The PDK used here is ASAP7 with modified .lib files: the timing, capacitance and power values were changed, while the .lef, .gds and wire RC files are unchanged. All results below are for the modified .lib, and differ from what the original PDK gives.

File: src/rtl/retire_pkg.sv
// Shared types and helpers for the in-order retirement scheduler.
package retire_pkg;

    localparam int DEFAULT_DEPTH = 8;

    typedef logic [$clog2(DEFAULT_DEPTH)-1:0] rob_tag_t;

    typedef struct packed {
        logic valid;
        logic done;
    } rob_entry_t;

    // Advance a ring pointer by n (0..2); depth is a power of two, so the modulo is a mask.
    function automatic logic [31:0] tag_inc(input logic [31:0] tag, input logic [1:0] n,
                                            input logic [31:0] depth);
        tag_inc = (tag + {30'd0, n}) % depth;
    endfunction

endpackage

File: src/rtl/retire_pair_select.sv
// Commit decision for the two oldest entries; slot 1 may only retire behind slot 0.
module retire_pair_select
    import retire_pkg::*;
(
    input  rob_entry_t i_entry0,
    input  rob_entry_t i_entry1,
    output logic       o_commit0,
    output logic       o_commit1
);

    // Head retires when complete; head+1 only rides along with it.
    always_comb begin
        o_commit0 = i_entry0.valid & i_entry0.done;
        o_commit1 = o_commit0 & i_entry1.valid & i_entry1.done;
    end

endmodule

File: src/rtl/retire_scheduler.sv
// Dual-issue in-order retirement scheduler: tag allocation, completion tracking,
// and up to two in-order commits per cycle from a circular buffer.
module retire_scheduler
    import retire_pkg::*;
#(
    parameter  int DEPTH = DEFAULT_DEPTH,
    localparam int TAG_W = $clog2(DEPTH)
) (
    input  logic             clk_i,
    input  logic             rst_i,
    input  logic             alloc0_i,
    input  logic             alloc1_i,
    output logic             alloc_ready_o,
    output logic [TAG_W-1:0] alloc_tag0_o,
    output logic [TAG_W-1:0] alloc_tag1_o,
    input  logic             done0_i,
    input  logic [TAG_W-1:0] done0_tag_i,
    input  logic             done1_i,
    input  logic [TAG_W-1:0] done1_tag_i,
    input  logic             flush_i,
    output logic             commit0_o,
    output logic             commit1_o,
    output logic [TAG_W-1:0] commit_tag0_o,
    output logic [TAG_W-1:0] commit_tag1_o,
    output logic [TAG_W:0]   count_o
);

    rob_entry_t       r_entry [DEPTH];
    rob_entry_t       w_entry_nxt [DEPTH];
    logic [TAG_W-1:0] r_head;
    logic [TAG_W-1:0] r_tail;
    logic [TAG_W:0]   r_count;

    logic [TAG_W-1:0] w_head1;
    logic [TAG_W-1:0] w_tail1;
    logic [TAG_W-1:0] w_head_nxt;
    logic [TAG_W-1:0] w_tail_nxt;
    logic [TAG_W:0]   w_count_nxt;
    logic             w_ready;
    logic             w_acc0;
    logic             w_acc1;
    logic             w_sel0;
    logic             w_sel1;
    logic [1:0]       w_n_alloc;
    logic [1:0]       w_n_commit;

    retire_pair_select u_pair_select (
        .i_entry0  (r_entry[r_head]),
        .i_entry1  (r_entry[w_head1]),
        .o_commit0 (w_sel0),
        .o_commit1 (w_sel1)
    );

    // Space check uses registered occupancy only, so same-cycle commits never free room.
    always_comb begin
        w_head1    = TAG_W'(tag_inc(32'(r_head), 2'd1, 32'(DEPTH)));
        w_tail1    = TAG_W'(tag_inc(32'(r_tail), 2'd1, 32'(DEPTH)));
        w_ready    = (r_count <= (TAG_W+1)'(DEPTH - 2));
        w_acc0     = alloc0_i & w_ready;
        w_acc1     = alloc0_i & alloc1_i & w_ready;
        w_n_alloc  = w_acc1 ? 2'd2 : (w_acc0 ? 2'd1 : 2'd0);
        w_n_commit = w_sel1 ? 2'd2 : (w_sel0 ? 2'd1 : 2'd0);
        w_head_nxt = TAG_W'(tag_inc(32'(r_head), w_n_commit, 32'(DEPTH)));
        w_tail_nxt = TAG_W'(tag_inc(32'(r_tail), w_n_alloc, 32'(DEPTH)));
        w_count_nxt = r_count + (TAG_W+1)'(w_n_alloc) - (TAG_W+1)'(w_n_commit);
    end

    // Per-entry next state. Allocated slots are always free and committing slots always
    // valid, so set and clear never target the same entry in one cycle.
    always_comb begin
        for (int i = 0; i < DEPTH; i++) begin
            if ((w_acc0 && (r_tail == TAG_W'(i))) || (w_acc1 && (w_tail1 == TAG_W'(i)))) begin
                w_entry_nxt[i].valid = 1'b1;
                w_entry_nxt[i].done  = 1'b0;
            end else if ((w_sel0 && (r_head == TAG_W'(i))) ||
                         (w_sel1 && (w_head1 == TAG_W'(i)))) begin
                w_entry_nxt[i].valid = 1'b0;
                w_entry_nxt[i].done  = 1'b0;
            end else begin
                w_entry_nxt[i].valid = r_entry[i].valid;
                w_entry_nxt[i].done  = r_entry[i].done |
                                       (r_entry[i].valid &
                                        ((done0_i & (done0_tag_i == TAG_W'(i))) |
                                         (done1_i & (done1_tag_i == TAG_W'(i)))));
            end
        end
    end

    // State registers; flush returns everything to the reset image.
    always_ff @(posedge clk_i) begin
        if (rst_i || flush_i) begin
            for (int i = 0; i < DEPTH; i++) begin
                r_entry[i] <= '0;
            end
            r_head  <= '0;
            r_tail  <= '0;
            r_count <= '0;
        end else begin
            for (int i = 0; i < DEPTH; i++) begin
                r_entry[i] <= w_entry_nxt[i];
            end
            r_head  <= w_head_nxt;
            r_tail  <= w_tail_nxt;
            r_count <= w_count_nxt;
        end
    end

    // Output view of registered state; commits are suppressed during a flush.
    always_comb begin
        alloc_ready_o = w_ready;
        alloc_tag0_o  = r_tail;
        alloc_tag1_o  = alloc0_i ? w_tail1 : r_tail;
        commit0_o     = w_sel0 & ~flush_i;
        commit1_o     = w_sel1 & ~flush_i;
        commit_tag0_o = r_head;
        commit_tag1_o = w_head1;
        count_o       = r_count;
    end

endmodule
File: config.mk
export PLATFORM = asap7
export DESIGN_NAME = retire_scheduler
export DESIGN_NICKNAME = d
export VERILOG_FILES = /design/src/rtl/retire_pkg.sv /design/src/rtl/retire_pair_select.sv /design/src/rtl/retire_scheduler.sv
export SDC_FILE = /design/constraint.sdc
export NUM_CORES = 1
export LEC_CHECK = 0
export BC_NLDM_LIB_FILES = /design/modified/asap7sc7p5t_AO_RVT_FF_nldm_211120.lib /design/modified/asap7sc7p5t_INVBUF_RVT_FF_nldm_220122.lib /design/modified/asap7sc7p5t_OA_RVT_FF_nldm_211120.lib /design/modified/asap7sc7p5t_SIMPLE_RVT_FF_nldm_211120.lib /design/modified/asap7sc7p5t_SEQ_RVT_FF_nldm_220123.lib
export BUFFER_PORTS_ARGS = -buffer_cell BUFx2_ASAP7_75t_R
export CORE_AREA = 1 1 9.7 10.8
export CORNER = BC
export CTS_CLUSTER_DIAMETER = 25
export CTS_CLUSTER_SIZE = 14
export DETAILED_ROUTE_END_ITERATION = 8
export DIE_AREA = 0 0 10.7 11.8
export PLACE_DENSITY_LB_ADDON = 0.2
export SYNTH_ARGS = -nofsm -noshare
export SYNTH_HDL_FRONTEND = slang
export SYNTH_SLANG_ARGS = --single-unit
File: constraint.sdc
# times in ps, capacitances in fF
create_clock -name clk_i -period 1111 [get_ports clk_i]
set_input_delay 111.1 -clock clk_i [delete_from_list [all_inputs] [get_ports clk_i]]
set_output_delay 111.1 -clock clk_i [all_outputs]
set_load 5 [all_outputs]
File: asap7_excerpts/config.mk
# Some lines of asap7/config.mk
# The design's config.mk overrides what is set with ?=.
export DONT_USE_CELLS          = *x1p*_ASAP7* *xp*_ASAP7*
export DONT_USE_CELLS          += SDF* ICG*
export IO_PLACER_H             ?= M4
export IO_PLACER_V             ?= M5
export MIN_ROUTING_LAYER       ?= M2
export MIN_CLK_ROUTING_LAYER   ?= M4
export MAX_ROUTING_LAYER       ?= M7
File: asap7_excerpts/tech.lef
# Some lines of asap7/lef/asap7_tech_1x_201209.lef
LAYER M2
  TYPE ROUTING ;
  DIRECTION HORIZONTAL ;
  WIDTH 0.018 ;
  PITCH 0.045 0.036 ;
END M2
LAYER M3
  TYPE ROUTING ;
  DIRECTION VERTICAL ;
  PITCH 0.036 ;
  WIDTH 0.018 ;
END M3
LAYER M4
  TYPE ROUTING ;
  DIRECTION HORIZONTAL ;
  PITCH 0.048 ;
  WIDTH 0.024 ;
END M4
LAYER M5
  TYPE ROUTING ;
  DIRECTION VERTICAL ;
  PITCH 0.048 ;
  WIDTH 0.024 ;
END M5
LAYER M6
  TYPE ROUTING ;
  DIRECTION HORIZONTAL ;
  PITCH 0.064 ;
  WIDTH 0.032 ;
END M6
LAYER M7
  TYPE ROUTING ;
  DIRECTION VERTICAL ;
  PITCH 0.064 ;
  WIDTH 0.032 ;
  TYPE ROUTING ;
  DIRECTION VERTICAL ;
END M7
# Some lines of asap7/lef/asap7sc7p5t_28_R_1x_220121a.lef
SITE asap7sc7p5t
  CLASS CORE ;
  SIZE 0.054 BY 0.270 ;
END asap7sc7p5t
File: asap7_excerpts/setRC.tcl
# Some lines of asap7/setRC.tcl
# kohm/um and fF/um, for estimates until the routed wires are extracted.
set_layer_rc -layer M2 -resistance 4.62311E-02 -capacitance 1.84542E-01
set_layer_rc -layer M3 -resistance 3.63251E-02 -capacitance 1.53955E-01
set_layer_rc -layer M4 -resistance 2.03083E-02 -capacitance 1.89434E-01
set_layer_rc -layer M5 -resistance 1.93005E-02 -capacitance 1.71593E-01
set_layer_rc -layer M6 -resistance 1.18619E-02 -capacitance 1.76146E-01
set_layer_rc -layer M7 -resistance 1.25311E-02 -capacitance 1.47030E-01
set_wire_rc -signal -resistance 3.23151E-02 -capacitance 1.73323E-01
set_wire_rc -clock -resistance 5.13971E-02 -capacitance 1.44549E-01
File: asap7_excerpts/modified/cells.lib
/* modified .lib: these are not the original PDK's values */
/* Excerpt of the modified library that the flow read. It holds, for a selection of cell families,
   the type with the most total area after synthesis of the first run. Some cells of the worst setup
   path after layout of the first run are included. Some of that path's arcs have their delay table,
   with only the index points near the path's slews and loads. Of an arc's conditions, only those
   that set its delay on the path are kept. Further tables are examples, with their first few index
   points only. All files have the units and conditions of the first. Everything else is left out.
   */
/* /design/modified/asap7sc7p5t_AO_RVT_FF_nldm_211120.lib (modified) */
library (asap7sc7p5t_AO_RVT_FF_nldm_211120) {
  delay_model : table_lookup;
  capacitive_load_unit (1,ff);
  leakage_power_unit : "1pW";
  time_unit : "1ps";
  voltage_unit : "1V";
  nom_voltage : 0.77;
  lu_table_template (delay_template_7x7_x1) {
    variable_1 : input_net_transition;
    variable_2 : total_output_net_capacitance;
  }
  cell (AO21x1_ASAP7_75t_R) {
    area : 0.08748;
    leakage_power () {
      value : 109.08;
    }
    pin (Y) {
      direction : output;
      function : "(A1 * A2) + (B)";
    }
    pin (A1) {
      direction : input;
      capacitance : 0.954812;
      rise_capacitance : 0.954812;
      fall_capacitance : 0.941859;
    }
    pin (A2) {
      direction : input;
      capacitance : 0.976626;
      rise_capacitance : 0.976626;
      fall_capacitance : 0.976362;
    }
    pin (B) {
      direction : input;
      capacitance : 0.977073;
      rise_capacitance : 0.9653;
      fall_capacitance : 0.977073;
    }
  }
  cell (AO32x2_ASAP7_75t_R) {
    area : 0.13122;
    pin (Y) {
      direction : output;
      function : "(A1 * A2 * A3) + (B1 * B2)";
      timing () {
        related_pin : "A2";
        timing_sense : positive_unate;
        timing_type : combinational;
        when : "(A1 * A3 * B1 * !B2)";
        cell_rise (delay_template_7x7_x1) {
          index_1 ("40, 80");
          index_2 ("5.76, 11.52, 23.04");
          values ( \
            "48.2025, 59.8728, 81.3507", \
            "55.391, 67.1779, 88.9156" \
          );
        }
      }
    }
    pin (A1) {
      direction : input;
      capacitance : 0.86536;
      rise_capacitance : 0.858264;
      fall_capacitance : 0.86536;
    }
    pin (A2) {
      direction : input;
      capacitance : 0.723098;
      rise_capacitance : 0.723098;
      fall_capacitance : 0.718442;
    }
    pin (A3) {
      direction : input;
      capacitance : 0.796511;
      rise_capacitance : 0.796511;
      fall_capacitance : 0.790936;
    }
    pin (B1) {
      direction : input;
      capacitance : 0.750533;
      rise_capacitance : 0.750533;
      fall_capacitance : 0.75029;
    }
    pin (B2) {
      direction : input;
      capacitance : 0.683192;
      rise_capacitance : 0.683192;
      fall_capacitance : 0.675841;
    }
  }
}
/* /design/modified/asap7sc7p5t_INVBUF_RVT_FF_nldm_220122.lib (modified) */
library (asap7sc7p5t_INVBUF_RVT_FF_nldm_211120) {
  lu_table_template (delay_template_7x7_x1) {
    variable_1 : input_net_transition;
    variable_2 : total_output_net_capacitance;
  }
  cell (BUFx2_ASAP7_75t_R) {
    area : 0.0729;
    leakage_power () {
      value : 214.837;
    }
    pin (Y) {
      direction : output;
      function : "A";
      timing () {
        related_pin : "A";
        timing_sense : positive_unate;
        timing_type : combinational;
        cell_rise (delay_template_7x7_x1) {
          index_1 ("5, 10, 20");
          index_2 ("1.44, 2.88");
          values ( \
            "12.1913, 14.3885", \
            "13.6562, 15.8478", \
            "16.2523, 18.4302" \
          );
        }
      }
    }
    pin (A) {
      direction : input;
      capacitance : 0.865563;
      rise_capacitance : 0.865563;
      fall_capacitance : 0.865059;
    }
  }
  cell (INVx1_ASAP7_75t_R) {
    area : 0.04374;
    leakage_power () {
      value : 69.1463;
    }
    pin (Y) {
      direction : output;
      function : "!A";
      timing () {
        related_pin : "A";
        timing_sense : negative_unate;
        timing_type : combinational;
        cell_fall (delay_template_7x7_x1) {
          index_1 ("40, 80");
          index_2 ("1.44, 2.88");
          values ( \
            "16.7915, 24.1156", \
            "21.3172, 30.9871" \
          );
        }
      }
    }
    pin (A) {
      direction : input;
      capacitance : 0.929854;
      rise_capacitance : 0.929802;
      fall_capacitance : 0.929854;
    }
  }
}
/* /design/modified/asap7sc7p5t_OA_RVT_FF_nldm_211120.lib (modified) */
library (asap7sc7p5t_OA_RVT_FF_nldm_211120) {
  lu_table_template (delay_template_7x7_x1) {
    variable_1 : input_net_transition;
    variable_2 : total_output_net_capacitance;
  }
  cell (OAI21x1_ASAP7_75t_R) {
    area : 0.11664;
    leakage_power () {
      value : 171.245;
    }
    pin (Y) {
      direction : output;
      function : "(!A1 * !A2) + (!B)";
      timing () {
        related_pin : "A1";
        timing_sense : negative_unate;
        timing_type : combinational;
        cell_rise (delay_template_7x7_x1) {
          index_1 ("5, 10, 20");
          index_2 ("0.72, 1.44");
          values ( \
            "8.76771, 10.971", \
            "10.4989, 12.6677", \
            "13.3882, 16.0707" \
          );
        }
      }
    }
    pin (A1) {
      direction : input;
      capacitance : 1.51184;
      rise_capacitance : 1.51184;
      fall_capacitance : 1.4944;
    }
    pin (A2) {
      direction : input;
      capacitance : 1.31628;
      rise_capacitance : 1.31468;
      fall_capacitance : 1.31628;
    }
    pin (B) {
      direction : input;
      capacitance : 1.68225;
      rise_capacitance : 1.68149;
      fall_capacitance : 1.68225;
    }
  }
}
/* /design/modified/asap7sc7p5t_SIMPLE_RVT_FF_nldm_211120.lib (modified) */
library (asap7sc7p5t_SIMPLE_RVT_FF_nldm_250407) {
  lu_table_template (delay_template_7x7) {
    variable_1 : input_net_transition;
    variable_2 : total_output_net_capacitance;
  }
  power_lut_template (power_template_7x7) {
    variable_1 : input_transition_time;
    variable_2 : total_output_net_capacitance;
  }
  cell (AND2x2_ASAP7_75t_R) {
    area : 0.08748;
    cell_leakage_power : 228.474;
    leakage_power () {
      value : 228.474;
    }
    pin (Y) {
      direction : output;
      function : "(A * B)";
      timing () {
        related_pin : "B";
        timing_sense : positive_unate;
        timing_type : combinational;
        cell_rise (delay_template_7x7) {
          index_1 ("5, 10, 20");
          index_2 ("1.44, 2.88");
          values ( \
            "17.0265, 19.9649", \
            "18.7287, 21.6542", \
            "21.8486, 24.7726" \
          );
        }
      }
      internal_power () {
        related_pin : "B";
        rise_power (power_template_7x7) {
          index_1 ("5, 10, 20");
          index_2 ("1.44, 2.88, 5.76");
          values ( \
            "0.831563, 0.859332, 0.886059", \
            "0.818988, 0.843261, 0.872693", \
            "0.803164, 0.818178, 0.849704" \
          );
        }
      }
    }
    pin (A) {
      direction : input;
      capacitance : 0.565527;
      rise_capacitance : 0.565527;
      fall_capacitance : 0.554236;
    }
    pin (B) {
      direction : input;
      capacitance : 0.577011;
      rise_capacitance : 0.576139;
      fall_capacitance : 0.577011;
    }
  }
  cell (FAx1_ASAP7_75t_R) {
    area : 0.20412;
    cell_leakage_power : 241.414;
    leakage_power () {
      value : 241.414;
    }
    pin (CON) {
      direction : output;
      function : "(!A * !B) + (!A * !CI) + (!B * !CI)";
    }
    pin (SN) {
      direction : output;
      function : "(A * B * !CI) + (A * !B * CI) + (!A * B * CI) + (!A * !B * !CI)";
      timing () {
        related_pin : "CON";
        timing_sense : negative_unate;
        timing_type : combinational_rise;
        when : "(!A * !B * CI)";
        cell_rise (delay_template_7x7) {
          index_1 ("40, 80");
          index_2 ("1.44, 2.88");
          values ( \
            "24.8435, 33.2867", \
            "32.6095, 43.9587" \
          );
        }
      }
    }
    pin (A) {
      direction : input;
      capacitance : 2.41107;
      rise_capacitance : 2.41107;
      fall_capacitance : 2.40885;
    }
    pin (B) {
      direction : input;
      capacitance : 2.64554;
      rise_capacitance : 2.64168;
      fall_capacitance : 2.64554;
    }
    pin (CI) {
      direction : input;
      capacitance : 1.94852;
      rise_capacitance : 1.94587;
      fall_capacitance : 1.94852;
    }
  }
  cell (NAND2x1_ASAP7_75t_R) {
    area : 0.08748;
    cell_leakage_power : 151.157;
    leakage_power () {
      value : 151.157;
    }
    pin (Y) {
      direction : output;
      function : "(!A) + (!B)";
      timing () {
        related_pin : "B";
        timing_sense : negative_unate;
        timing_type : combinational;
        cell_rise (delay_template_7x7) {
          index_1 ("20, 40");
          index_2 ("2.88, 5.76");
          values ( \
            "21.581, 31.273", \
            "28.4986, 39.8581" \
          );
        }
      }
    }
    pin (A) {
      direction : input;
      capacitance : 1.51057;
      rise_capacitance : 1.51057;
      fall_capacitance : 1.46343;
    }
    pin (B) {
      direction : input;
      capacitance : 1.51277;
      rise_capacitance : 1.51052;
      fall_capacitance : 1.51277;
    }
  }
  cell (NOR2x1_ASAP7_75t_R) {
    area : 0.08748;
    cell_leakage_power : 115.6;
    leakage_power () {
      value : 115.6;
    }
    pin (Y) {
      direction : output;
      function : "(!A * !B)";
    }
    pin (A) {
      direction : input;
      capacitance : 1.57969;
      rise_capacitance : 1.52649;
      fall_capacitance : 1.57969;
    }
    pin (B) {
      direction : input;
      capacitance : 1.60108;
      rise_capacitance : 1.60108;
      fall_capacitance : 1.59823;
    }
  }
  cell (NOR2x2_ASAP7_75t_R) {
    area : 0.1458;
    pin (Y) {
      direction : output;
      function : "(!A * !B)";
      timing () {
        related_pin : "A";
        timing_sense : negative_unate;
        timing_type : combinational;
        cell_fall (delay_template_7x7) {
          index_1 ("40, 80, 160");
          index_2 ("5.76, 11.52");
          values ( \
            "18.5531, 25.492", \
            "24.1873, 33.2869", \
            "31.696, 43.7358" \
          );
        }
      }
    }
    pin (A) {
      direction : input;
      capacitance : 3.05705;
      rise_capacitance : 2.95623;
      fall_capacitance : 3.05705;
    }
    pin (B) {
      direction : input;
      capacitance : 3.22854;
      rise_capacitance : 3.22854;
      fall_capacitance : 3.22242;
    }
  }
  cell (OR2x2_ASAP7_75t_R) {
    area : 0.08748;
    cell_leakage_power : 143.111;
    leakage_power () {
      value : 143.111;
    }
    pin (Y) {
      direction : output;
      function : "(A) + (B)";
    }
    pin (A) {
      direction : input;
      capacitance : 0.884143;
      rise_capacitance : 0.864727;
      fall_capacitance : 0.884143;
    }
    pin (B) {
      direction : input;
      capacitance : 0.880945;
      rise_capacitance : 0.880945;
      fall_capacitance : 0.880065;
    }
  }
  cell (OR3x2_ASAP7_75t_R) {
    area : 0.10206;
    pin (Y) {
      direction : output;
      function : "(A) + (B) + (C)";
      timing () {
        related_pin : "C";
        timing_sense : positive_unate;
        timing_type : combinational;
        cell_fall (delay_template_7x7) {
          index_1 ("80, 160, 320");
          index_2 ("1.44, 2.88, 5.76");
          values ( \
            "42.205, 45.94, 51.9336", \
            "51.4828, 55.4298, 61.7807", \
            "67.1339, 71.4072, 78.1337" \
          );
        }
      }
    }
    pin (A) {
      direction : input;
      capacitance : 1.00804;
      rise_capacitance : 1.00804;
      fall_capacitance : 1.00645;
    }
    pin (B) {
      direction : input;
      capacitance : 0.944226;
      rise_capacitance : 0.92599;
      fall_capacitance : 0.944226;
    }
    pin (C) {
      direction : input;
      capacitance : 0.990848;
      rise_capacitance : 0.970767;
      fall_capacitance : 0.990848;
    }
  }
  cell (XNOR2x2_ASAP7_75t_R) {
    area : 0.16038;
    cell_leakage_power : 322.623;
    leakage_power () {
      value : 322.623;
    }
    pin (Y) {
      direction : output;
      function : "(A * B) + (!A * !B)";
      timing () {
        related_pin : "B";
        timing_sense : negative_unate;
        timing_type : combinational;
        when : "!A";
        cell_fall (delay_template_7x7) {
          index_1 ("20, 40");
          index_2 ("1.44, 2.88");
          values ( \
            "32.9278, 36.0109", \
            "36.0728, 39.1277" \
          );
        }
      }
      internal_power () {
        related_pin : "B";
        rise_power (power_template_7x7) {
          index_1 ("5, 10, 20");
          index_2 ("1.44, 2.88, 5.76");
          values ( \
            "1.57595, 1.60082, 1.62193", \
            "1.56089, 1.58428, 1.60668", \
            "1.55177, 1.57562, 1.59823" \
          );
        }
      }
    }
    pin (A) {
      direction : input;
      capacitance : 1.21211;
      rise_capacitance : 1.20493;
      fall_capacitance : 1.21211;
    }
    pin (B) {
      direction : input;
      capacitance : 1.13606;
      rise_capacitance : 1.13606;
      fall_capacitance : 1.0284;
    }
  }
}
/* /design/modified/asap7sc7p5t_SEQ_RVT_FF_nldm_220123.lib (modified) */
library (asap7sc7p5t_SEQ_RVT_FF_nldm_220123) {
  lu_table_template (delay_template_7x7) {
    variable_1 : input_net_transition;
    variable_2 : total_output_net_capacitance;
  }
  power_lut_template (passive_power_template_7x1) {
    variable_1 : input_transition_time;
  }
  cell (DFFHQNx1_ASAP7_75t_R) {
    area : 0.2916;
    leakage_power () {
      value : 351.126;
    }
    pin (QN) {
      direction : output;
      function : "IQN";
      timing () {
        related_pin : "CLK";
        timing_sense : non_unate;
        timing_type : rising_edge;
        cell_fall (delay_template_7x7) {
          index_1 ("10, 20, 40");
          index_2 ("11.52, 23.04");
          values ( \
            "68.0512, 95.8704", \
            "70.8492, 98.6387", \
            "74.8367, 102.64" \
          );
        }
      }
    }
    pin (CLK) {
      direction : input;
      capacitance : 0.636852;
      rise_capacitance : 0.631288;
      fall_capacitance : 0.636852;
      internal_power () {
        when : "(!D * !QN)";
        fall_power (passive_power_template_7x1) {
          index_1 ("5, 10, 20");
          values ( \
            "0.897824, 0.890577, 0.884126" \
          );
        }
      }
    }
    pin (D) {
      direction : input;
      capacitance : 0.758047;
      rise_capacitance : 0.758047;
      fall_capacitance : 0.755492;
    }
    ff (IQN,IQNN) {
      clocked_on : "CLK";
      next_state : "!D";
    }
  }
}
# results with the modified .lib
# [Word-level counts from Yosys, hierarchy flattened]
# Memory sizes are Yosys's and may differ from the RTL's. A register that Yosys moved wholly into a read port is not among the register bits.
# Index checks and enable logic that the tools add are counted.
[word_totals] reg_bits=10 mem_bits_rw=16 input_bits=13 output_inout_bits=19 mem_count=1
[mem_list] memory="r_entry" depth=8 width=2 rd=10 rd_clocked_by_memory_dff=1 wr=8 line="retire_scheduler.sv:28" rtl="rob_entry_t r_entry [DEPTH];"
[op_classes] add_sub_neg=6 order_cmp=1 n_eq_ne=42 mux=33 bitwise=57 reduce_logical=55
[op_table] cell="equality test 3 bit (second input constant)" count=24
[op_table] cell="two-way mux 2 bit" count=26
[op_table] cell="equality test 3 x 2 -> 1 bit (second input constant)" count=12
[op_table] cell="AND 1 bit" count=32
[op_table] cell="logical AND 1 bit" count=32
[op_table] cell="OR 1 bit" count=24
[op_table] cell="equality test 3 x 1 -> 1 bit (second input constant)" count=6
[op_table] cell="zero test 3 bit" count=6
[op_table] cell="logical OR 1 bit" count=17
[op_table] cell="adder 3 x 1 -> 3 bit (second input constant)" count=2
[op_table] cell="adder 3 x 2 -> 3 bit" count=2
[op_table] cell="two-way mux 3 bit" count=2
[op_table] cell="two-way mux 1 bit" count=5
[op_table] cell="adder 4 x 2 -> 4 bit" count=1
[op_table] cell="less-or-equal comparator 4 x 3 -> 1 bit (second input constant)" count=1
[op_table] cell="subtractor 4 x 2 -> 4 bit" count=1
[op_table] cell="inverter 1 bit" count=1

# [Longest topological paths before layout]
# Gate-level depths: netlist of the first run.
# An unclocked memory read counts as a cell.
[logic_depth] ltp_word=9 ltp_mapped=14 depth_no_buf=12

# [By module]
# Synthesis of the first run repeated with hierarchy kept, for this count alone.
[hier_totals] cells_unflattened=248 hier_area_um2=29.291
[modules_own_cells] mod="retire_scheduler" instances=1 cells_per_inst=246 area_each_um2=29.087 seq_area_each_um2=7.582
[modules_own_cells] mod="retire_pair_select" instances=1 cells_per_inst=2 area_each_um2=0.204 seq_area_each_um2=0.000

# [Worst setup path before layout of the first run]
# No wires, ideal clock.
[synth_timing] path_type="register to register" start="register r_head[0] (netlist: commit_tag0_o[0])" end="register r_count[3] (netlist: count_o[3])" setup_ps=13.9 arrival_time_ps=433.6 setup_slack_ps=663.5 path_stages_with_launch=12 path_buffers=0 synth_period_minus_slack_ps=447.5 cell_sequence="DFFHQNx1 -> INVx1 -> AND2x2 -> AO32x2 -> NOR2x2 -> NOR2x1 -> FAx1 -> AO21x1 -> AOI21x1 -> AOI21x1 -> AO21x1 -> NAND2x1"
[synth_between] elab_chain_cells=6
[synth_rtl] item="from (decl)" line="retire_scheduler.sv:30" rtl="logic [TAG_W-1:0] r_head;"
[synth_rtl] item="from (signal assigned)" line="retire_scheduler.sv:102" rtl="r_head <= w_head_nxt;"
[synth_rtl] item="adder 3 x 1 -> 3 bit (*)" line="retire_pkg.sv:16" rtl="tag_inc = (tag + {30'd0, n}) % depth;"
[synth_rtl] item="memory read (8 x 2 bit) (*)"
[synth_rtl] item="AND 1 bit" line="retire_pair_select.sv:14" rtl="o_commit1 = o_commit0 & i_entry1.valid & i_entry1.done;"
[synth_rtl] item="AND 1 bit (*)" line="retire_pair_select.sv:14"
[synth_rtl] item="two-way mux 2 bit (*)" line="retire_scheduler.sv:62" rtl="w_n_commit = w_sel1 ? 2'd2 : (w_sel0 ? 2'd1 : 2'd0);"
[synth_rtl] item="subtractor 4 x 2 -> 4 bit (*)" line="retire_scheduler.sv:65" rtl="w_count_nxt = r_count + (TAG_W+1)'(w_n_alloc) - (TAG_W+1)'(w_n_commit);"
[synth_rtl] item="to (signal assigned)" line="retire_scheduler.sv:104" rtl="r_count <= w_count_nxt;"
[synth_rtl] item="to (decl)" line="retire_scheduler.sv:32" rtl="logic [TAG_W:0] r_count;"
# Every way passes the cells marked *; elsewhere a longest branch is shown, timed or not.
# A chain may end at the register's enable or synchronous reset.

# [Worst setup path after layout of the first run]
[layout_timing] start="register r_head[1] (netlist: commit_tag0_o[1])" end="register r_count[2] (netlist: count_o[2])"
# The elaborated chain is that of the path after synthesis.

# [The excerpt's cells in the synthesized netlist of the first run]
[synth_cell_usage] lib_cell="DFFHQNx1" count=26 area_um2=7.582
[synth_cell_usage] lib_cell="AND2x2" count=19 area_um2=1.662
[synth_cell_usage] lib_cell="XNOR2x2" count=9 area_um2=1.443
[synth_cell_usage] lib_cell="OAI21x1" count=11 area_um2=1.283
[synth_cell_usage] lib_cell="NAND2x1" count=13 area_um2=1.137
[synth_cell_usage] lib_cell="NOR2x1" count=12 area_um2=1.050
[synth_cell_usage] lib_cell="INVx1" count=23 area_um2=1.006
[synth_cell_usage] lib_cell="AO21x1" count=11 area_um2=0.962
[synth_cell_usage] lib_cell="OR2x2" count=11 area_um2=0.962
[synth_cell_usage] lib_cell="FAx1" count=2 area_um2=0.408
[synth_cell_usage] lib_cell="BUFx2" count=5 area_um2=0.364
[synth_cell_usage] lib_cell="NOR2x2" count=1 area_um2=0.146
[synth_cell_usage] lib_cell="AO32x2" count=1 area_um2=0.131
[synth_cell_usage] lib_cell="OR3x2" count=1 area_um2=0.102
[synth_cell_usage] lib_cell="types not in the excerpt (26)" count=82 area_um2=10.002
[synth_cell_usage] lib_cell="total" count=227 area_um2=28.241

# [Worst setup path after layout of the first run, arc by arc]
# Extracted parasitics: loads include the wires, and delays are computed at the effective capacitance, not at the whole load.
[layout_path_start] path_type="register to register" launch_clk_at_ps=39.1
[layout_arcs] lib_cell="DFFHQNx1" arc="CLK -> QN" edge_in_out="rise -> fall" wire_delay_in_ps=0.0 in_slew_ps=36.6 load_cap_fF=22.77 cell_delay_ps=98.3
[layout_arcs] lib_cell="OR3x2" arc="C -> Y" edge_in_out="fall -> fall" wire_delay_in_ps=5.3 in_slew_ps=131.3 load_cap_fF=4.56 cell_delay_ps=55.5
[layout_arcs] lib_cell="NAND2x1" arc="B -> Y" edge_in_out="fall -> rise" wire_delay_in_ps=0.2 in_slew_ps=25.4 load_cap_fF=3.63 cell_delay_ps=25.9
[layout_arcs] lib_cell="AO32x2" arc="A2 -> Y" edge_in_out="rise -> rise" wire_delay_in_ps=0.3 in_slew_ps=44.6 load_cap_fF=8.05 cell_delay_ps=53.3
[layout_arcs] lib_cell="NOR2x2" arc="A -> Y" edge_in_out="rise -> fall" wire_delay_in_ps=0.9 in_slew_ps=44.4 load_cap_fF=9.28 cell_delay_ps=23.4
[layout_arcs] lib_cell="NOR2x1" arc="B -> Y" edge_in_out="fall -> rise" wire_delay_in_ps=0.5 in_slew_ps=35.7 load_cap_fF=3.40 cell_delay_ps=18.2
[layout_arcs] lib_cell="FAx1" arc="B -> CON" edge_in_out="rise -> fall" wire_delay_in_ps=0.3 in_slew_ps=25.1 load_cap_fF=5.06 cell_delay_ps=42.2
[layout_arcs] lib_cell="FAx1" arc="CON -> SN" edge_in_out="fall -> rise" wire_delay_in_ps=0.0 in_slew_ps=68.5 load_cap_fF=2.09 cell_delay_ps=35.0
[layout_arcs] lib_cell="INVx1" arc="A -> Y" edge_in_out="rise -> fall" wire_delay_in_ps=0.1 in_slew_ps=59.2 load_cap_fF=2.08 cell_delay_ps=22.7
[layout_arcs] lib_cell="FAx1" arc="CI -> CON" edge_in_out="fall -> rise" wire_delay_in_ps=0.2 in_slew_ps=29.9 load_cap_fF=1.19 cell_delay_ps=27.5
[layout_arcs] lib_cell="XNOR2x2" arc="B -> Y" edge_in_out="rise -> fall" wire_delay_in_ps=0.1 in_slew_ps=39.0 load_cap_fF=1.20 cell_delay_ps=35.4
[layout_arcs] lib_cell="XNOR2x2" arc="B -> Y" edge_in_out="fall -> rise" wire_delay_in_ps=0.1 in_slew_ps=11.2 load_cap_fF=0.65 cell_delay_ps=24.8
[layout_arcs] lib_cell="AND2x2" arc="B -> Y" edge_in_out="rise -> rise" wire_delay_in_ps=0.0 in_slew_ps=8.8 load_cap_fF=0.80 cell_delay_ps=17.0
[layout_path_end] arrival_time_ps=526.3 t_required_ps=1144.5 setup_slack_ps=618.3

# results with the modified .lib
==> results of run 1 <==
[metal layers]
layer / wire length, um / track usage, % / up-vias
M1: - / - / 846
M6: 0 / 0 / 0
M7: 0 / 0 / -
M5: 8 / 1.07 / 0
M3: 279 / 11.6 / 69
M2: 254 / 13.5 / 1129
M4: 37 / 1.79 / 11
[kinds of logic (layout without fill, tap and decap cells)]
family                     after synthesis  in the layout  synth area share, %
buffers and inverters                   36             60                 8.11
AOI/OAI and AO/OA                       66             66                 29.0
DFF                                     26             26                 26.8
and+or+nand+nor                         88             88                 29.5
adders and majority gates                2              2                 1.45
xor gates and xnor gates                 9              9                 5.11
[stage by stage]
step	power [W]	worst slack [ps]	utilization, %	hold WS, ps
6_report	0.0000807	618	37.8	43.2
5_1_grt	0.0000827	599	37.8	46.2
4_1_cts	0.0000811	621	37.8	43.4
3_5_place_dp	0.0000660	621	37.5	41.8
3_3_place_gp	0.0000660	626	37.5	41.4
2_1_floorplan	0.0000621	664	-	40.3
[critical path, cell delays in order (launching register included)]
cell and delay, ps:
DFFHQNx1 98, OR3x2 56, NAND2x1 26, AO32x2 53, NOR2x2 23, NOR2x1 18, FAx1 77, INVx1 23
FAx1 27, XNOR2x2 35, XNOR2x2 25, AND2x2 17
[where the power goes]
part / total [W] / switching (W) / leakage (nW) / internal (W)
Clock: 0.0000165 / 0.0000128 / 0.322 / 0.00000375
Sequential: 0.0000459 / 0.00000146 / 9.97 / 0.0000444
Combinational: 0.0000183 / 0.0000101 / 30.6 / 0.00000819
[path summary, 6_finish.rpt]
check,start,end,slack (ps),depth (start not counted)
max,commit_tag0_o[1],count_o[2],618,11
min,r_entry[5][1],r_entry[5][1],43,1
max reg2reg,commit_tag0_o[1],count_o[2],618,11
min reg2reg,r_entry[5][1],r_entry[5][1],43,1
[final cells by class]
type	instances	area share [%]
Timing Repair Buffer	31	7.12
Tap cell	72	6.62
Inverter	26	3.77
Clock buffer	3	0.689
Multi-Input combinational cell	165	57.9
Sequential cell	26	23.9
[state kept, by name (all words and copies together) (netlist names)]
name,flops
count_o,4
r_entry,16
commit_tag0_o,3
alloc_tag0_o,3
[cell usage after synthesis]
| library cell | number |
|---|---|
| DFFHQNx1 | 26 |
| INVx1 | 23 |
| AND2x2 | 19 |
| NAND2x1 | 13 |
| NOR2x1 | 12 |
| AO21x1 | 11 |
| OA21x2 | 11 |
| OAI21x1 | 11 |
| OR2x2 | 11 |
| OR3x1 | 10 |
| XNOR2x2 | 9 |
| AND3x1 | 8 |
| AOI21x1 | 7 |
| OA33x2 | 7 |
| BUFx2 | 5 |
| NOR3x1 | 5 |
| AO221x1 | 4 |
| AND4x1 | 3 |
| OAI22x1 | 3 |
| AO211x2 | 2 |
| AO32x1 | 2 |
| AOI221x1 | 2 |
| BUFx3 | 2 |
| BUFx6f | 2 |
| FAx1 | 2 |
| INVx2 | 2 |
| OA211x2 | 2 |
| AND2x4 | 1 |
| AND3x2 | 1 |
| AND4x2 | 1 |
| AO222x2 | 1 |
| AO32x2 | 1 |
| AO33x2 | 1 |
| AOI211x1 | 1 |
| BUFx12f | 1 |
| INVx3 | 1 |
| NOR2x2 | 1 |
| OR3x2 | 1 |
| OR4x1 | 1 |
| OR5x1 | 1 |
==> results.md, run 1 <==
* Outcome: finished clean
* Vias at ~2000
* Clock buffer depth at 2
* First DRT Iteration DRCs at 60
* # IOs at 32
* Core area at approximately 84 sq um
* DR DRC count at 0
* Maximum clock rate at about 2000 MHz
* CP arrival at 526 ps
* DIE HEIGHT at 11.8 um
* Die footprint at 126 sq um
* Placed insts at 320
* Row count at 36
* Worst skew pair latency at 41 ps
* IO buf count at 31
* Largest net degree at the start of global routing at 20
* Slew Limit Headroom at 53.1%
* Sequential fraction of the synthesis area at 26.8%
* Area grow syn2layout at 12.3%
* Final Hold Fails at 0
* Commonest non-fill, non-tap cell in the layout: BUFx2
* Count of different cell masters after synthesis at 40
* TritonCTS clock tree: done
* Layout filler cell count at between 400 and 500
* PD cells at 2540 mW/mm^2
* Storage element area at approximately 7.6 sq um
* Clock-pin slew on the worst setup and hold paths at between 30 and 40 ps
* Top cell type's share of synthesized area at between 20% and 30%
* Starting Density at between 30% and 40%
* WL/cell at 1.79 um
* Routed wire length at 579 um
* Syn_area_per_cell at around 0.12 sq um
* Post-synth top area cell: DFFHQNx1
* Peak supply drop at just under 0.0007 V
* Setup crit start kind: flop
* First-pass GRT wire length at about 930 um
* Cell Count, Final, Fillers Out at 323
* Post-Syn Instances at about 230
* Crit-path max FO at 17
* Synth Warn # at 1
* Crit Path Class: flop to flop
* Final non-filler cell area at 31.7 sq um
* Final antenna-violating net count at 0
* Clk Tree Root Cell: BUFx2
* Unrepaired setup endpoints after global routing: false
* Final Cycle Share at about 44%
* Multi-input logic area at about 18 sq um
* Die span in x at around 11 um
* Share of layout cells above drive strength 1 at between 40 and 50%
* Count of max-cap constraint violations at 0
* Vias in the first global route at ~2000
* Fin crit period at a little under 500 ps
* Pre-antenna DRT Iters at 4
* Post-synth net total at 242
* DP HPWL at about 450 um
* Finish-stage setup viols at 0
* TNS Setup at 0 ps
* Slew Viols, Final at 0
* # nets final at between 200 and 300
* Htree depth at 1
* Diodes inserted at 0
* Leakage at roughly 41 nW
* Mapped Area at 28.2 sq um
* Congestion Overflow GR at 0
* Commonest cells after routing, fill and taps aside: 34 x BUFx2, 26 x DFFHQNx1, 23 x INVx1
* Cell area after placement at ~32 sq um
* Cts hold-fix bufs at 0
* CTS Buf Count at 3
* Aggregate global-route resource usage at approximately 5.8%
* Slew @ Worst Pin at around 150 ps
* GPL Wtd Cong at 0.532
* Crit end category: flop
* Clock skew at roughly 5.3 ps
* Critical Path RT at between 1000 and 1500 ps
* Clock Sinks at 26
* Synthesized flop and latch total at 26
* PostCTS Resize Cnt at 0
* Hold/Removal Path Class: flop to flop
* Post-CTS Setup Bufs at 0
* Vias per Instance at about 6.4
* Largest cells by area after synthesis: DFFHQNx1 27%, AND2x2 5.9%, XNOR2x2 5.1%
Note: power is estimated with default switching activity, not from simulation.
==> run 2, diff against run 1 <==
==> constraint.sdc (replaced) <==
# times in ps, capacitances in fF
create_clock -name clk_i -period 430 [get_ports clk_i]
set_input_delay 43 -clock clk_i [delete_from_list [all_inputs] [get_ports clk_i]]
set_output_delay 43 -clock clk_i [all_outputs]
set_load 5 [all_outputs]
# results with the modified .lib
==> run 2 against run 1 <==
Combinational power grew to 2.7 times the previous value. Die area did not move. Sequential power rose to 2.6 times the previous value. First-iteration DRC count is 35% lower. Critical path depth is 1 higher. Hold slack got worse by 19 ps. Global-route usage rose by 0.32 points. Non-clock buffer count increased by 10. Critical path type unchanged. Largest cell class unchanged.
==> results.md, run 2 (same netlist as run 1, synthesis figures left out) <==
* Outcome: finished clean
* Crit Path Class: flop to flop
* Clock buffer depth at 2 (unchanged)
* Crit path largest cell delay at 57 ps (-42 ps)
* Core Util, Final at 39.1% (+1.4 points)
* Clock Sinks at 26 (unchanged)
* Largest register by flop count: r_entry
* PD cells at 6580 mW/mm^2 (+160%)
* Worst skew pair latency at 43 ps (+2 ps)
* Maximum clock rate at 2420 MHz (+19%)
* Vias at 2129 (+3.6%)
* Congestion Overflow GR at 0 (unchanged)
* Cell Int Power at 0.000148 W (+160%)
* # nets final at 278 (+3.7%)
* Share of power burned in registers at 54.5% (-2.3 points)
* Die span in x at 10.7 um (unchanged)
* GPL Wtd Cong at 0.526 (-1.1%)
* Finish-stage setup viols at 0 (unchanged)
* DIE HEIGHT at 11.8 um (unchanged)
* Commonest cells after routing, fill and taps aside: 34 x BUFx2, 25 x DFFHQNx1, 22 x INVx1
* Clk pwr share at 22.7% (+2.2 points)
* Final Hold Fails at 0 (unchanged)
* M4 wire length at 41 um (+11%)
* First-pass GRT wire length at 988 um (+6.2%)
* Critical Path RT at 464 ps (-680 ps)
* Final non-filler cell area at 32.9 sq um (+3.6%)
* Final Cycle Share at 96.2% (+52 points)
* Aggregate global-route resource usage at 6.09% (+0.32 points)
* Cell area after placement at 32.5 sq um (+3.1%)
* Area grow syn2layout at 16.4%
* Switching share of power at 31.7% (+1.5 points)
* Routed length on M3 at 292 um (+4.7%)
* Max FFs per register at 16 (unchanged)
* First DRT Iteration DRCs at 39 (-35%)
* # IOs at 32 (unchanged)
* Crit end category: flop
* Crit-path max FO at 14 (-3)
* CP arrival at 448 ps (-79 ps)
* Commonest non-fill, non-tap cell in the layout: BUFx2
* Core area at 84.0 sq um (unchanged)
* Htree depth at 1 (unchanged)
* Count of max-cap constraint violations at 0 (unchanged)
* Crit-path cells: BUFx6f -> OAI21x1 -> AOI221x1 -> AO211x2 -> AND2x4 -> NOR2x1 -> FAx1 -> AO21x1 -> AOI21x1 -> AOI21x1 -> AO21x1 -> NAND2x1
* Diodes inserted at 0 (unchanged)
* Peak supply drop at 0.00147 V (+110%)
* Largest net degree at the start of global routing at 20 (unchanged)
* Setup crit start kind: flop
* Routed wire length at 611 um (+5.5%)
* Hold/Removal Path Class: primary input to flop
* Vias per Instance at 6.37 (+0.19%)
* IO buf count at 31 (unchanged)
* Slew Viols, Final at 0 (unchanged)
* Combinational share of power at 22.8% (about the same)
* DP HPWL at 484 um (+7.3%)
* Slowest cell on the critical path: FAx1
* Slew @ Worst Pin at 102 ps (-48.0 ps)
* Vias in the first global route at 2026 (+3.0%)
* Fin crit period at 413 ps (-79.3 ps)
* TNS Setup at 0 ps (unchanged)
* Starting Density at 33.6% (unchanged)
* Die footprint at 126 sq um (unchanged)
* Clock-pin slew on the worst setup and hold paths at 41 ps (+5 ps)
* Layout filler cell count at 453 (+2.5%)
* Clock skew at 5.44 ps (+0.168 ps)
* Row count at 36 (unchanged)
* Storage element area at 7.60 sq um (+0.19%)
* Sw Pwr at 0.0000686 W (+180%)
* Pre-antenna DRT Iters at 4 (unchanged)
* Wl on M2 at 265 um (+4.3%)
* Slew Limit Headroom at 68.2% (+15 points)
* Unrepaired setup endpoints after global routing: false
* Share of layout cells above drive strength 1 at 45.8% (+3.6 points)
* CTS Buf Count at 3 (unchanged)
* Hold Slack at 24.3 ps (-18.9 ps)
* Multi-input logic area at 18.4 sq um (+0.32%)
* PostCTS Resize Cnt at 0 (unchanged)
* Leakage at 45.4 nW (+11%)
* WL/cell at 1.83 um (+2.1%)
* Final antenna-violating net count at 0 (unchanged)
* TritonCTS clock tree: done
* Clk Tree Root Cell: BUFx2
* DR DRC count at 0 (unchanged)
run 2: changes by cell type in the layout (fill, tap and decap cells not counted):
cell / previous run / this run
INVx1: 23 / 22
INVx2: 2 / 3
NAND2x2: 0 / 1
INVx3: 1 / 2
BUFx6f: 0 / 2
BUFx3: 0 / 8
NAND2x1: 13 / 12
DFFHQNx1: 26 / 25
DFFHQNx2: 0 / 1
run 2: metal layers:
layer / track usage, % / up-vias / part of all wire (%)
M6: 0 / 0 / 0
M4: 1.76 / 14 / 6.7
M3: 12.4 / 90 / 48
M1: - / 867 / -
M7: 0 / - / 0
M5: 1.14 / 0 / 1.8
M2: 14.2 / 1158 / 43
run 2: what timing repair did:
item | 4_1_cts | 5_1_grt
setup endpoints to repair | 0 | 2
setup buffers | 0 | 1
hold buffers | 0 | 0
run 2: layout make-up:
class | instances | share of cell area [%]
inverter | 26 | 3.68
sequential | 26 | 23.1
multi-input combinational | 165 | 56.1
timing repair buffer | 41 | 9.89
tap | 72 | 6.39
clock inverter | 1 | 0.222
clock buffer | 3 | 0.665
run 2: final timing paths:
kind | start | to | slack (ps) | depth (start not counted)
setup / recovery | commit_tag0_o[0] | count_o[3] | 17 | 12
hold reg to reg | r_entry[5][1] | r_entry[5][1] | 44 | 1
setup reg to reg | commit_tag0_o[0] | count_o[3] | 17 | 12
hold / removal | rst_i | r_entry[1][1] | 24 | 3
run 2: power by group through the flow:
stage | logic [W] | registers, W | clock network (W)
after floorplan | 0.0000386 | 0.000122 | 0
after global placement | 0.0000488 | 0.000122 | 0
after detailed placement | 0.0000489 | 0.000122 | 0
after CTS | 0.0000490 | 0.000118 | 0.0000490
after global routing | 0.0000514 | 0.000118 | 0.0000513
final | 0.0000493 | 0.000118 | 0.0000492
run 2: worst max-delay path, delay by kind of cell (launching register included):
family	cells	cell delay, ps
AO/OA/AOI/OAI	7	225
adder cells (fa/ha/maj)	1	57
buffers and inverters	1	21
flip-flops	1	54
AND/OR/NAND/NOR	3	44
run 2: metrics by stage:
step,total power (W),instances,worst slack [ps]
2_1_floorplan,0.000161,227,2.43
3_3_place_gp,0.000171,329,16.0
3_5_place_dp,0.000171,329,11.6
4_1_cts,0.000216,333,8.97
5_1_grt,0.000221,334,7.76
6_report,0.000216,334,16.5
